### src/rtl/twiddle_gen_if.sv
// twiddle_gen_if: twiddle output stream between twiddle_gen and the butterfly datapath.
//   master (generator): drives out_valid, out_re, out_im, out_idx, out_last; samples out_ready
//   slave  (consumer) : samples the payload; drives out_ready
// A beat transfers on a rising edge where out_valid && out_ready.
// DATA_W and IDX_W must match the generator's DATA_W and $clog2(N_POINTS)-1.
interface twiddle_gen_if #(
    parameter int unsigned DATA_W = 8,
    parameter int unsigned IDX_W  = 2
);
    logic                     out_valid;
    logic                     out_ready;
    logic signed [DATA_W-1:0] out_re;
    logic signed [DATA_W-1:0] out_im;
    logic        [IDX_W-1:0]  out_idx;
    logic                     out_last;

    modport master (
        output out_valid,
        output out_re,
        output out_im,
        output out_idx,
        output out_last,
        input  out_ready
    );

    modport slave (
        input  out_valid,
        input  out_re,
        input  out_im,
        input  out_idx,
        input  out_last,
        output out_ready
    );
endinterface

### src/rtl/twiddle_gen.sv
// twiddle_gen: twiddle-factor stream for one radix-2 DIT FFT stage.
// Stores a quarter-wave cosine table (N_POINTS/4+1 entries) and folds it by symmetry to
// W = cos(2*pi*m/N) - j*sin(2*pi*m/N). A start streams N_POINTS/2 twiddles for the
// requested stage through a 2-register pipeline with valid/ready back-pressure.
//
// Ports:
//   clk, rst_n  clock (rising edge), asynchronous active-low reset
//   start_i     request a stage sequence; accepted only while idle
//   stage_i     FFT stage, legal 0..LOG2N-1, sampled with start_i
//   inverse_i   (only with TWIDDLE_INVERSE_EN) emit conjugate twiddles for the IFFT
//   busy_o      sequence in progress
//   err_o       one-cycle pulse after an idle start with an illegal stage
//   out_bus     twiddle stream (master side of twiddle_gen_if)
//
// Build option: define TWIDDLE_INVERSE_EN to add inverse_i.
module twiddle_gen #(
    parameter  int unsigned N_POINTS = 8,
    parameter  int unsigned DATA_W   = 8,
    localparam int unsigned LOG2N    = $clog2(N_POINTS),
    localparam int unsigned STAGE_W  = ($clog2(LOG2N) > 1) ? $clog2(LOG2N) : 1,
    localparam int unsigned IDX_W    = LOG2N - 1
) (
    input  logic               clk,
    input  logic               rst_n,
    input  logic               start_i,
    input  logic [STAGE_W-1:0] stage_i,
`ifdef TWIDDLE_INVERSE_EN
    input  logic               inverse_i,
`endif
    output logic               busy_o,
    output logic               err_o,
    twiddle_gen_if.master      out_bus
);

    localparam int unsigned     RomDepth = N_POINTS / 4 + 1;
    localparam logic [IDX_W-1:0] Quarter = IDX_W'(N_POINTS / 4);
    localparam logic [IDX_W-1:0] LastCnt = IDX_W'(N_POINTS / 2 - 1);
    localparam real              Pi      = 3.14159265358979323846;
    localparam real              FullScl = real'((1 << (DATA_W - 1)) - 1);

    // Symmetric round-half-away keeps +1.0 and -1.0 at equal magnitude, so the
    // most-negative code is never generated and negation cannot overflow.
    function automatic logic signed [DATA_W-1:0] cos_q(input int k);
        real x;
        int  v;
        x = $cos(2.0 * Pi * real'(k) / real'(N_POINTS)) * FullScl;
        if (x >= 0.0) v = $rtoi(x + 0.5);
        else          v = -$rtoi(0.5 - x);
        return DATA_W'(v);
    endfunction

    logic signed [DATA_W-1:0] rom [RomDepth];
    for (genvar gi = 0; gi < RomDepth; gi++) begin : g_rom
        assign rom[gi] = cos_q(gi);
    end

    typedef enum logic [1:0] {StIdle, StRun, StDrain} state_e;

    state_e             state_q, state_d;
    logic [STAGE_W-1:0] stage_q, stage_d;
    logic [IDX_W-1:0]   cnt_q, cnt_d;
    logic               err_q, err_d;
    logic               inv_q;

    // Stage 1: exponent decoded into table addresses and the real-part sign.
    logic             s1_valid_q, s1_valid_d;
    logic             s1_last_q, s1_last_d;
    logic [IDX_W-1:0] s1_idx_q, s1_idx_d;
    logic [IDX_W-1:0] s1_addr_re_q, s1_addr_re_d;
    logic [IDX_W-1:0] s1_addr_im_q, s1_addr_im_d;
    logic             s1_neg_re_q, s1_neg_re_d;

    // Stage 2: registered outputs.
    logic                     out_valid_q, out_valid_d;
    logic                     out_last_q, out_last_d;
    logic [IDX_W-1:0]         out_idx_q, out_idx_d;
    logic signed [DATA_W-1:0] out_re_q, out_re_d;
    logic signed [DATA_W-1:0] out_im_q, out_im_d;

    logic                     advance, accept_last, legal, start_ok;
    logic [IDX_W-1:0]         k_mask, k_cur, m_cur, r_cur;
    logic signed [DATA_W-1:0] re_mag, im_mag;

    always_comb begin
        // A held beat freezes every register behind it, including the index counter.
        advance     = !(out_valid_q && !out_bus.out_ready);
        accept_last = out_valid_q && out_bus.out_ready && out_last_q;
        legal       = (32'(stage_i) < LOG2N);
        start_ok    = (state_q == StIdle) && start_i && legal;

        // Counter bits below the stage number select k; groups just repeat the pattern.
        k_mask = IDX_W'((32'd1 << stage_q) - 32'd1);
        k_cur  = cnt_q & k_mask;
        m_cur  = k_cur << (IDX_W - 32'(stage_q));
        r_cur  = m_cur - Quarter;

        state_d = state_q;
        stage_d = stage_q;
        cnt_d   = cnt_q;
        err_d   = 1'b0;

        case (state_q)
            StIdle: begin
                if (start_i) begin
                    if (legal) begin
                        state_d = StRun;
                        stage_d = stage_i;
                        cnt_d   = '0;
                    end else begin
                        err_d = 1'b1;
                    end
                end
            end
            StRun: begin
                if (advance) begin
                    cnt_d = cnt_q + 1'b1;
                    if (cnt_q == LastCnt) state_d = StDrain;
                end
            end
            StDrain: begin
                if (accept_last) state_d = StIdle;
            end
            default: state_d = StIdle;
        endcase

        s1_valid_d   = s1_valid_q;
        s1_last_d    = s1_last_q;
        s1_idx_d     = s1_idx_q;
        s1_addr_re_d = s1_addr_re_q;
        s1_addr_im_d = s1_addr_im_q;
        s1_neg_re_d  = s1_neg_re_q;
        if (advance) begin
            s1_valid_d = (state_q == StRun);
            s1_last_d  = (state_q == StRun) && (cnt_q == LastCnt);
            s1_idx_d   = m_cur;
            if (m_cur < Quarter) begin
                s1_addr_re_d = m_cur;
                s1_addr_im_d = Quarter - m_cur;
                s1_neg_re_d  = 1'b0;
            end else begin
                s1_addr_re_d = Quarter - r_cur;
                s1_addr_im_d = r_cur;
                s1_neg_re_d  = 1'b1;
            end
        end

        re_mag = rom[s1_addr_re_q];
        im_mag = rom[s1_addr_im_q];

        out_valid_d = out_valid_q;
        out_last_d  = out_last_q;
        out_idx_d   = out_idx_q;
        out_re_d    = out_re_q;
        out_im_d    = out_im_q;
        if (advance) begin
            out_valid_d = s1_valid_q;
            out_last_d  = s1_valid_q && s1_last_q;
            out_idx_d   = s1_valid_q ? s1_idx_q : '0;
            // Imaginary part is -sin for the forward transform; the conjugate drops the sign.
            out_re_d    = !s1_valid_q ? '0 : (s1_neg_re_q ? -re_mag : re_mag);
            out_im_d    = !s1_valid_q ? '0 : (inv_q ? im_mag : -im_mag);
        end
    end

    always_ff @(posedge clk or negedge rst_n) begin
        if (!rst_n) begin
            state_q      <= StIdle;
            stage_q      <= '0;
            cnt_q        <= '0;
            err_q        <= 1'b0;
            s1_valid_q   <= 1'b0;
            s1_last_q    <= 1'b0;
            s1_idx_q     <= '0;
            s1_addr_re_q <= '0;
            s1_addr_im_q <= '0;
            s1_neg_re_q  <= 1'b0;
            out_valid_q  <= 1'b0;
            out_last_q   <= 1'b0;
            out_idx_q    <= '0;
            out_re_q     <= '0;
            out_im_q     <= '0;
        end else begin
            state_q      <= state_d;
            stage_q      <= stage_d;
            cnt_q        <= cnt_d;
            err_q        <= err_d;
            s1_valid_q   <= s1_valid_d;
            s1_last_q    <= s1_last_d;
            s1_idx_q     <= s1_idx_d;
            s1_addr_re_q <= s1_addr_re_d;
            s1_addr_im_q <= s1_addr_im_d;
            s1_neg_re_q  <= s1_neg_re_d;
            out_valid_q  <= out_valid_d;
            out_last_q   <= out_last_d;
            out_idx_q    <= out_idx_d;
            out_re_q     <= out_re_d;
            out_im_q     <= out_im_d;
        end
    end

`ifdef TWIDDLE_INVERSE_EN
    always_ff @(posedge clk or negedge rst_n) begin
        if (!rst_n) begin
            inv_q <= 1'b0;
        end else if (start_ok) begin
            inv_q <= inverse_i;
        end
    end
`else
    assign inv_q = 1'b0;
`endif

    assign busy_o            = (state_q != StIdle);
    assign err_o             = err_q;
    assign out_bus.out_valid = out_valid_q;
    assign out_bus.out_last  = out_last_q;
    assign out_bus.out_idx   = out_idx_q;
    assign out_bus.out_re    = out_re_q;
    assign out_bus.out_im    = out_im_q;

endmodule
### src/flat_wrapper.sv
// flat-port wrapper written by rule: the top's interface ports become plain ports
module twiddle_gen_flat 
#(
    parameter  int unsigned N_POINTS = 8,
    parameter  int unsigned DATA_W   = 8,
    localparam int unsigned LOG2N    = $clog2(N_POINTS),
    localparam int unsigned STAGE_W  = ($clog2(LOG2N) > 1) ? $clog2(LOG2N) : 1,
    localparam int unsigned IDX_W    = LOG2N - 1
)
  (clk, rst_n, start_i, stage_i, busy_o, err_o, out_bus_out_valid, out_bus_out_re, out_bus_out_im, out_bus_out_idx, out_bus_out_last, out_bus_out_ready);
  twiddle_gen_if #(.DATA_W(DATA_W)) out_bus_i ();
  input  logic clk;
  input  logic rst_n;
  input  logic start_i;
  input  logic [STAGE_W-1:0] stage_i;
  output logic busy_o;
  output logic err_o;
  output wire logic [$bits(out_bus_i.out_valid)-1:0] out_bus_out_valid;
  output wire logic [$bits(out_bus_i.out_re)-1:0] out_bus_out_re;
  output wire logic [$bits(out_bus_i.out_im)-1:0] out_bus_out_im;
  output wire logic [$bits(out_bus_i.out_idx)-1:0] out_bus_out_idx;
  output wire logic [$bits(out_bus_i.out_last)-1:0] out_bus_out_last;
  input wire logic [$bits(out_bus_i.out_ready)-1:0] out_bus_out_ready;
  assign out_bus_out_valid = out_bus_i.out_valid;
  assign out_bus_out_re = out_bus_i.out_re;
  assign out_bus_out_im = out_bus_i.out_im;
  assign out_bus_out_idx = out_bus_i.out_idx;
  assign out_bus_out_last = out_bus_i.out_last;
  assign out_bus_i.out_ready = out_bus_out_ready;
  twiddle_gen #(.N_POINTS(N_POINTS), .DATA_W(DATA_W)) u_core (.clk(clk), .rst_n(rst_n), .start_i(start_i), .stage_i(stage_i), .busy_o(busy_o), .err_o(err_o), .out_bus(out_bus_i));
endmodule
### config.mk
export PLATFORM = ihp-sg13g2
export DESIGN_NAME = twiddle_gen_flat
export DESIGN_NICKNAME = d
export VERILOG_FILES = /design/src/rtl/twiddle_gen_if.sv /design/src/rtl/twiddle_gen.sv /design/src/flat_wrapper.sv
export SDC_FILE = /design/constraint.sdc
export NUM_CORES = 1
export LEC_CHECK = 0
export BUFFER_PORTS_ARGS = -buffer_cell sg13g2_buf_2
export CAP_MARGIN = 10
export CELL_PAD_IN_SITES_DETAIL_PLACEMENT = 1
export CELL_PAD_IN_SITES_GLOBAL_PLACEMENT = 1
export CORE_UTILIZATION = 45
export DETAILED_ROUTE_END_ITERATION = 10
export GPL_TIMING_DRIVEN = 0
export PLACE_DENSITY = 0.93
export SETUP_SLACK_MARGIN = 0.02
export SYNTH_ARGS = -nofsm -noshare
export SYNTH_HDL_FRONTEND = slang
export SYNTH_SLANG_ARGS = --single-unit
### constraint.sdc
create_clock -name clk -period 1.5 [get_ports clk]
set_input_delay 0.375 -clock clk [delete_from_list [all_inputs] [get_ports clk]]
set_output_delay 0.375 -clock clk [all_outputs]
set_load 0.02 [all_outputs]
==> flow_metrics.py, run 1 <==
metrics = {
    "clock_tree": {
        "cts.sink_count": 25,
        "cts_resized": 0,
        "cts_max_level": 2,
        "clkSlewWorstSetupHoldPaths_ps": 70,
        "tritoncts.num_buffers": 5,
        "clock_tree_from_tritoncts": "built",
        "clockBufferDepth": 2,
        "post-cts-setup-buffer-count": 0,
        "insertion_delay_of_the_later_clocked_pin_in_the_worst_skew_pair_ps": 210,
        "clock_tree.root_cell": "buf_2",
        "hold_buffers": 0,
    },
    "place": {
        "place.detailed.instances": 147,
        "place_worst_setup_slack_ps": 293,
        "placed_area_mm2": 0.00228,
        "io_buffer_count": 24,
        "dp_hpwl_um": 2870,
        "routabilityCongestion": 0.521,
    },
    "power": {
        "fin_total_pwr_mw": 2.28,
        "p_leak_nw": 113,
        "irDropWorstVdd_uv": 8940,
        "power_per_cell_area_mw_per_mm2": 977,
    },
    "final_layout": {
        "drive_above_1_share_pct": 22.6,
        "stdcell_count": 155,
        "finish.instance_area_mm2": 0.00234,
        "antennaDiodeCount": 0,
        "layout-area-overhead-vs-synth_pct": 17.3,
        "finish.utilization_pct": 54.9,
        "nNetsFinal": 160,
    },
    "critical_path": {
        "rr_endpoint": "u_core.out_bus.out_re[0]",
        "worst_ep_required_time_ps": 1560,
        "worst-r2r-cell-count": 5,
        "arrival_time_of_data_at_the_critical_path_endpoint_ps": 1130,
        "worst_r2r_setup_slack_ps": 420,
        "worst_r2r_startpoint": "u_core.out_bus.out_valid",
        "critPathMaxFanout": 8,
        "critical_path_end_type": "flip-flop",
        "worstSetupStartpointType": "flip-flop",
        "critPathKind": "reg -> reg",
    },
    "hold_path": {
        "hp-start": "u_core.s1_addr_re_q[1]",
        "min_delay_path_depth": 2,
        "min_path_type": "reg -> reg",
        "hold_end": "u_core.s1_addr_re_q[1]",
    },
    "yosys": {
        "ys_top_cells_by_area": "dfrbpq_1 61%, o21ai_1 7.3%, nand2_1 3.6%, nand3_1 3.6%, inv_1 3.3%",
        "yosys.area.top_type": "dfrbpq_1",
        "mappedNetlistArea_mm2": 0.00199,
        "synthDominantCellAreaShare_pct": 61.4,
        "synth-main-ff-cell": "dfrbpq_1",
        "yosys.cell_count.top_type": "dfrbpq_1",
        "post_syn_instances": 114,
        "synth.avg_cell_area_um2": 17.5,
        "synth.cells.most_frequent": "25 x dfrbpq_1, 16 x o21ai_1, 12 x inv_1",
        "yosys_register_bits": 25,
        "synth-seq-area-share_pct": 61.4,
        "synth_cell_type_count": 23,
        "synth-warning-count": 1,
    },
    "routing": {
        "routed_wire_length_per_instance_um": 23.5,
        "drtAntennaViolNets": 0,
        "route.vias.total": 878,
        "remaining_drc_errors": 0,
        "vias_per_cell": 5.66,
        "route.final.wire_length_um": 3640,
        "length_of_the_first_detailed_routing_pass_in_iterations": 4,
        "drt_first_iter_violations": 85,
    },
    "timing": {
        "timing.final.crit_period_ps": 1080,
        "drv_fanout": 0,
        "slew_headroom_pct": 90.4,
        "finalMaxSlewViolations": 0,
        "grt_setup_unrepaired": "false",
        "timing_worst_slew_pin_value_ps": 240,
        "setup-violations-final": 0,
        "achievable-frequency_mhz": 930,
        "fin_worst_hold_slack_ps": 295,
        "final_min_period_over_clock_period_pct": 71.7,
        "final.setup_skew_ps": 6.43,
        "final_hold_viol_count": 0,
        "post-route-worst-setup-slack_ps": 424,
        "fin_tns_setup_ps": 0,
    },
    "global_route": {
        "number_of_global_route_vias_before_repair": 920,
        "grt_first_pass_wirelength_um": 5910,
        "gr-usage-all-layers_pct": 5.26,
        "grt_max_degree": 9,
        "initial_antenna_violation_count": 0,
        "overflow_after_grt": 0,
    },
    "floorplanning": {
        "floorplan.rows": 17,
        "core-area_mm2": 0.00426,
        "pin_count": 28,
        "floorplan.die.width_um": 102,
        "floorplan.initialDensity_pct": 46.8,
        "floorplan.die.height_um": 102,
        "n_tap_cell": 0,
        "fp.dieArea_mm2": 0.0103,
    },
    "flow_run": {
        "maxCapViolCount": 0,
    },
    "status": {
        "outcome": "finished clean",
    },
}
where the power goes:
group          total (mW)  switching, mW  internal [mW]
logic               0.692          0.403          0.289
clock network       0.213          0.139         0.0730
registers            1.38          0.116           1.26
total                2.28          0.659           1.63
state kept, by name, indices dropped and copies added (netlist names), 2 cells and up:
signal                  cells
u_core.out_bus.out_re       5
u_core.out_bus.out_im       3
u_core.cnt_q                2
u_core.out_bus.out_idx      2
u_core.s1_addr_im_q         2
u_core.stage_q              2
u_core.state_q              2
worst max-delay path by stage:
stage	startpoint	to	slack (ps)	cells after the start
3_3_place_gp	out_bus_out_ready	u_core.out_bus.out_re[1]	440	5
4_1_cts	u_core.out_bus.out_valid	u_core.out_bus.out_re[0]	430	5
2_1_floorplan	out_bus_out_ready	u_core.out_bus.out_re[1]	600	4
3_5_place_dp	out_bus_out_ready	u_core.out_bus.out_re[0]	290	6
6_report	u_core.out_bus.out_valid	u_core.out_bus.out_re[0]	420	5
5_1_grt	u_core.out_bus.out_valid	u_core.out_bus.out_re[0]	330	5
layer usage:
metal	track usage, %	vias to the layer above	wire length, µm
Metal2	14.1	395	2030
Metal3	7.78	15	1520
Metal5	0	-	0
Metal1	-	468	-
Metal4	0	0	96
area by class of cell:
cell class	count	area, µm²
Sequential cell	25	1220
Fill cell	301	1920
Buffer	11	85.3
Inverter	12	65.3
Clock inverter	3	16.3
Multi-Input combinational cell	65	611
Timing Repair Buffer	31	269
Tie cell	3	21.8
Clock buffer	5	45.4
logic make-up (layout without fill, tap and decap cells):
group / after synthesis / in the layout / synth area share (%)
compound gates: 28 / 28 / 13.7
xor+xnor: 1 / 1 / 0.728
buf+inv: 23 / 62 / 7.55
flops: 25 / 25 / 61.4
other cells: 1 / 3 / 0.364
simple gates: 36 / 36 / 16.2
cell usage in the layout, fill, tap and decap left out, drive strengths merged:
| cell | synthesis | routed |
|---|---|---|
| nor2b | 5 | 5 |
| o21ai | 16 | 16 |
| a22oi | 4 | 4 |
| nand3 | 8 | 8 |
| xor2 | 1 | 1 |
| inv | 12 | 15 |
| nand3b | 2 | 2 |
| tielo | 1 | 3 |
| a21o | 2 | 2 |
| and2 | 1 | 1 |
| buf | 11 | 47 |
| or2 | 2 | 2 |
| nand2 | 10 | 10 |
| a221oi | 1 | 1 |
| a21oi | 5 | 5 |
| nand2b | 3 | 3 |
| dfrbpq | 25 | 25 |
| nor3 | 2 | 2 |
| nor2 | 3 | 3 |
worst max-delay path: stages, from the launching register on:
cell and delay [ps]:
dfrbpq_1 240, nor2b_2 220, buf_2 140, buf_1 170, nand2_1 100, o21ai_1 60
Power figures use the tool's default switching activity.
==> run 2, diff against run 1 <==
--- a/config.mk
+++ b/config.mk
@@ -9,10 +9,10 @@
 export CAP_MARGIN = 10
 export CELL_PAD_IN_SITES_DETAIL_PLACEMENT = 1
 export CELL_PAD_IN_SITES_GLOBAL_PLACEMENT = 1
-export CORE_UTILIZATION = 45
+export CORE_UTILIZATION = 41
 export DETAILED_ROUTE_END_ITERATION = 10
 export GPL_TIMING_DRIVEN = 0
-export PLACE_DENSITY = 0.93
+export PLACE_DENSITY = 0.86
 export SETUP_SLACK_MARGIN = 0.02
 export SYNTH_ARGS = -nofsm -noshare
 export SYNTH_HDL_FRONTEND = slang
==> constraint.sdc (replaced) <==
create_clock -name clk -period 1.05 [get_ports clk]
set_input_delay 0.2625 -clock clk [delete_from_list [all_inputs] [get_ports clk]]
set_output_delay 0.2625 -clock clk [all_outputs]
set_load 0.02 [all_outputs]
==> run 2 against run 1 <==
Effect of this change: critical endpoint is now busy_o; clock skew rose by 3.6 ps; sequential cell count did not move; global-route usage rose by 0.10 points.
==> flow_metrics.py, run 2 (same netlist as run 1, synthesis figures left out) <==
metrics = {
    "power": {
        "p_sw_share_pct": 29.0,
        "power_per_cell_area_mw_per_mm2": 1400,
        "irDropWorstVdd_uv": 7940,
        "p_int_mw": 2.34,
        "logic_pwr_share_pct": 30.8,
        "p_switching_mw": 0.957,
        "share_of_power_burned_in_registers_pct": 60.0,
        "clock_power_share_pct": 9.2,
        "p_leak_nw": 141,
    },
    "final_layout": {
        "num-fill-cells": 334,
        "antennaDiodeCount": 0,
        "nNetsFinal": 162,
        "layout-area-overhead-vs-synth_pct": 18.3,
        "most-common-layout-cells": "33 x buf_2, 23 x dfrbpq_1, 16 x o21ai_1, 16 x buf_1, 15 x inv_1",
        "multi_input_gate_area_um2": 611,
        "finish.utilization_pct": 50.2,
        "seqCellArea_mm2": 0.00123,
        "final_common_cell": "buf_2",
        "drive_above_1_share_pct": 24.2,
        "largest_register_ff_count": 5,
        "finish.instance_area_mm2": 0.00236,
    },
    "place": {
        "place_worst_setup_slack_ps": -2.29,
        "placed_area_mm2": 0.00227,
        "routabilityCongestion": 0.496,
        "io_buffer_count": 24,
        "dp_hpwl_um": 3090,
    },
    "routing": {
        "route.vias.total": 862,
        "metal3_length_um": 1550,
        "routed_wire_length_per_instance_um": 24.2,
        "vias_per_cell": 5.49,
        "drt_first_iter_violations": 40,
        "length_of_the_first_detailed_routing_pass_in_iterations": 4,
        "drtAntennaViolNets": 0,
        "wl_metal2_um": 2170,
        "remaining_drc_errors": 0,
        "routed_length_on_metal4_um": 81,
        "route.final.wire_length_um": 3800,
    },
    "global_route": {
        "number_of_global_route_vias_before_repair": 914,
        "initial_antenna_violation_count": 0,
        "gr-usage-all-layers_pct": 5.36,
        "grt_max_degree": 9,
        "overflow_after_grt": 0,
        "grt_first_pass_wirelength_um": 6200,
    },
    "critical_path": {
        "critPathMaxFanout": 3,
        "critical_path_buf_inv_count": 2,
        "cp_slowest_cell": "dfrbpq_2",
        "path_delay_family": "flip-flops",
        "arrival_time_of_data_at_the_critical_path_endpoint_ps": 660,
        "critPathKind": "reg -> out",
        "timing.critical_path.cells": "nor2_2, inv_1, buf_2",
        "worst_ep_required_time_ps": 790,
        "worstSetupStartpointType": "flip-flop",
        "critical_path_end_type": "primary output",
        "critical_path.max_stage_delay_ps": 210,
    },
    "clock_tree": {
        "insertion_delay_of_the_later_clocked_pin_in_the_worst_skew_pair_ps": 210,
        "cts.sink_count": 25,
        "clock_tree_from_tritoncts": "built",
        "hold_buffers": 0,
        "clock_tree.root_cell": "buf_2",
        "clkSlewWorstSetupHoldPaths_ps": 70,
        "clockBufferDepth": 2,
        "cts_max_level": 2,
        "tritoncts.num_buffers": 5,
    },
    "floorplanning": {
        "core-area_mm2": 0.00470,
        "floorplan.initialDensity_pct": 42.4,
        "floorplan.die.height_um": 105,
        "n_tap_cell": 0,
        "floorplan.die.width_um": 105,
        "pin_count": 28,
        "fp.dieArea_mm2": 0.0110,
        "floorplan.rows": 18,
    },
    "timing": {
        "final.setup_skew_ps": 9.99,
        "drv_fanout": 0,
        "setup-violations-final": 0,
        "slew_headroom_pct": 91.0,
        "post-route-worst-setup-slack_ps": 125,
        "final_hold_viol_count": 0,
        "timing_worst_slew_pin_value_ps": 227,
        "timing.final.crit_period_ps": 925,
        "finalMaxSlewViolations": 0,
        "grt_setup_unrepaired": "false",
        "achievable-frequency_mhz": 1080,
        "final_min_period_over_clock_period_pct": 88.1,
    },
    "status": {
        "outcome": "finished clean",
    },
    "hold_path": {
        "min_path_type": "in -> reg",
    },
    "flow_run": {
        "maxCapViolCount": 0,
    },
}
## run 2: cell types whose count changed in the layout (fill, tap and decap cells not counted)
cell and delta:
dfrbpq_1 -2, buf_2 +1, buf_1 +1, dfrbpq_2 +2
## run 2: power groups by stage
stage	combinational, mW	clock (mW)	sequential (mW)
global route	1.14	0.355	2.01
floorplan	0.559	0	2.06
finish	1.01	0.303	1.98
detailed placement	1.01	0	2.01
global placement	0.941	0	1.98
CTS	1.02	0.316	1.98
## run 2: layout make-up
class	instances	share of cell area, %
buffer	11	3.62
clock buffer	5	1.92
clock inverter	3	0.692
inverter	12	2.77
multi-input combinational	65	25.9
sequential	25	52.1
tie	3	0.923
timing repair buffer	33	12.1
## run 2: worst paths after layout
kind	start	to	slack (ps)	cells past startpoint
setup / recovery	u_core.state_q[1]	busy_o	120	3
hold / removal	stage_i[1]	u_core.err_o	230	3
hold reg to reg	u_core.out_bus.out_re[7]	u_core.out_bus.out_re[7]	300	2
max in group asynchronous	rst_n	u_core.out_bus.out_re[7]	500	2
setup reg to reg	u_core.out_bus.out_valid	u_core.out_bus.out_re[7]	130	5
min in group asynchronous	rst_n	u_core.out_bus.out_re[6]	260	1
## run 2: per-layer routing
metal / part of all wire [%] / up-vias / GRT usage (%)
Metal3: 41 / 10 / 7.75
Metal1: - / 473 / -
Metal4: 2.1 / 0 / 0.179
Metal5: 0 / - / 0
Metal2: 57 / 379 / 14.4
## run 2: worst min-delay path, stage by stage
cell and delay, ps:
buf_2 60, nand2_1 50, nor2_1 30
## run 2: what timing repair did
item | CTS | global route
endpoints found under the setup margin | 0 | 8
resized for setup | 0 | 3
setup buffers | 0 | 3
## run 2: stage by stage
stage	hold slack [ps]	total power [mW]	TNS [ps]	cells
global placement	271	2.92	0	140
detailed placement	282	3.01	-2.29	146
CTS	219	3.31	0	154
floorplan	260	2.62	0	116
finish	228	3.30	0	157
global route	209	3.51	0	157
==> run 3, diff against run 2 <==
==> constraint.sdc (replaced) <==
create_clock -name clk -period 1.05 [get_ports clk]
set_input_delay 0.2625 -clock clk [delete_from_list [all_inputs] [get_ports clk]]
set_output_delay 0.2625 -clock clk [all_outputs]
set_load 0.1 [all_outputs]
==> run 3 against run 2 <==
Effect of this change: sequential cell count did not move; via count rose by 2.8%; critical endpoint is now out_bus_out_re[6]; register-to-register slack barely moved; setup slack worse by 43 ps.
==> flow_metrics.py, run 3 (same netlist as run 1, synthesis figures left out) <==
metrics = {
    "status": {
        "outcome": "finished clean",
    },
    "floorplanning": {
        "floorplan.rows": 18,
        "floorplan.die.width_um": 105,
        "fp.dieArea_mm2": 0.0110,
        "n_tap_cell": 0,
        "floorplan.initialDensity_pct": 42.4,
        "floorplan.die.height_um": 105,
        "core-area_mm2": 0.00470,
        "pin_count": 28,
    },
    "timing": {
        "achievable-frequency_mhz": 1030,
        "grt_setup_unrepaired": "false",
        "final_min_period_over_clock_period_pct": 92.2,
        "fin_tns_setup_ps": 0,
        "timing_worst_slew_pin_value_ps": 231,
        "finalMaxSlewViolations": 0,
        "slew_headroom_pct": 90.8,
        "setup-violations-final": 0,
        "timing.final.crit_period_ps": 968,
        "drv_fanout": 0,
        "final.setup_skew_ps": 2.60,
        "final_hold_viol_count": 0,
    },
    "final_layout": {
        "layout-area-overhead-vs-synth_pct": 19.4,
        "nNetsFinal": 161,
        "finish.utilization_pct": 50.6,
        "largest_register_ff_count": 5,
        "finish.instance_area_mm2": 0.00238,
        "final_common_cell": "buf_2",
        "most-common-layout-cells": "36 x buf_2, 20 x dfrbpq_1, 16 x o21ai_1",
        "antennaDiodeCount": 0,
        "drive_above_1_share_pct": 29.5,
        "num-fill-cells": 332,
    },
    "power": {
        "clock_power_share_pct": 7.6,
        "p_switching_mw": 1.69,
        "p_sw_share_pct": 41.4,
        "power_per_cell_area_mw_per_mm2": 1710,
        "logic_pwr_share_pct": 43.6,
        "irDropWorstVdd_uv": 13900,
        "p_leak_nw": 142,
        "p_int_mw": 2.39,
        "share_of_power_burned_in_registers_pct": 48.7,
    },
    "place": {
        "io_buffer_count": 24,
        "routabilityCongestion": 0.494,
        "dp_hpwl_um": 3080,
        "placed_area_mm2": 0.00229,
    },
    "routing": {
        "vias_per_cell": 5.68,
        "remaining_drc_errors": 0,
        "route.final.wire_length_um": 3910,
        "maxUsedRoutingLayer": "Metal4",
        "drt_first_iter_violations": 59,
        "length_of_the_first_detailed_routing_pass_in_iterations": 4,
        "routed_wire_length_per_instance_um": 25.1,
        "wl_metal2_um": 2270,
        "route.vias.total": 886,
        "routed_length_on_metal4_um": 32,
        "metal3_length_um": 1610,
        "drtAntennaViolNets": 0,
    },
    "global_route": {
        "initial_antenna_violation_count": 0,
        "gr-usage-all-layers_pct": 5.26,
        "grt_max_degree": 9,
        "overflow_after_grt": 0,
        "grt_first_pass_wirelength_um": 6180,
        "number_of_global_route_vias_before_repair": 932,
    },
    "clock_tree": {
        "clock_tree.root_cell": "buf_2",
        "cts_max_level": 2,
        "clock_tree_from_tritoncts": "built",
        "tritoncts.num_buffers": 5,
        "insertion_delay_of_the_later_clocked_pin_in_the_worst_skew_pair_ps": 210,
        "clkSlewWorstSetupHoldPaths_ps": 80,
        "clockBufferDepth": 2,
        "cts.sink_count": 25,
        "hold_buffers": 0,
    },
    "critical_path": {
        "worstSetupStartpointType": "flip-flop",
        "critPathMaxFanout": 4,
        "arrival_time_of_data_at_the_critical_path_endpoint_ps": 710,
        "worst_ep_required_time_ps": 790,
        "critical_path_end_type": "primary output",
        "critPathKind": "reg -> out",
    },
    "hold_path": {
        "min_path_type": "in -> reg",
    },
    "flow_run": {
        "maxCapViolCount": 0,
    },
}
run 3: timing repair:
| item | 4_1_cts | 5_1_grt |
|---|---|---|
| hold endpoints to repair | 0 | 0 |
| setup buffers | 1 | 0 |
| setup endpoints to repair | 2 | 1 |
| gates resized for setup | 1 | 4 |
| gates cloned | 0 | 0 |
run 3: area by class of cell:
| type | count | area, µm² | share of cell area (%) |
|---|---|---|---|
| inverters | 12 | 67.1 | 2.82 |
| clock buffers | 5 | 45.4 | 1.91 |
| repair buffers | 32 | 290 | 12.2 |
| clock inverters | 3 | 16.3 | 0.686 |
| tie cells | 3 | 21.8 | 0.915 |
| multi-input cells | 65 | 611 | 25.7 |
| flip-flops and latches | 25 | 1230 | 51.8 |
| plain buffers | 11 | 94.3 | 3.96 |
run 3: power groups by stage:
stage	Combinational (mW)	Sequential [mW]	Clock, mW
floorplan	0.795	2.55	0
global placement	1.66	1.99	0
detailed placement	1.73	2.01	0
CTS	1.76	1.98	0.322
global route	1.87	2.02	0.360
finish	1.78	1.98	0.312
run 3: path summary, 6_finish.rpt:
path,startpoint,endpoint,slack [ps],depth (start not counted)
setup reg to reg,u_core.out_bus.out_valid,u_core.out_bus.out_re[5],140,5
setup / recovery,u_core.out_bus.out_re[6],out_bus_out_re[6],80,2
hold reg to reg,u_core.s1_addr_re_q[1],u_core.s1_addr_re_q[1],300,2
min in group asynchronous,rst_n,u_core.state_q[1],330,2
hold / removal,start_i,u_core.err_o,240,3
max in group asynchronous,rst_n,u_core.out_bus.out_re[6],170,4
run 3: metal layers:
metal	track usage, %	vias up
Metal1	-	470
Metal2	14.9	403
Metal3	7.18	13
Metal4	0	0
Metal5	0	-
run 3: metrics by stage:
step / total power, mW / setup WS, ps / std cells / hold slack, ps
finish: 4.07 / 82.1 / 156 / 238
global route: 4.25 / 30.7 / 156 / 217
CTS: 4.07 / 38.7 / 156 / 230
detailed placement: 3.75 / -80.2 / 147 / 281
global placement: 3.65 / 110 / 140 / 271
floorplan: 3.34 / 24.7 / 116 / 260
run 3: critical path, stage by stage (launching register included):
cell and delay (ps):
dfrbpq_2 220, buf_2 80, buf_2 210
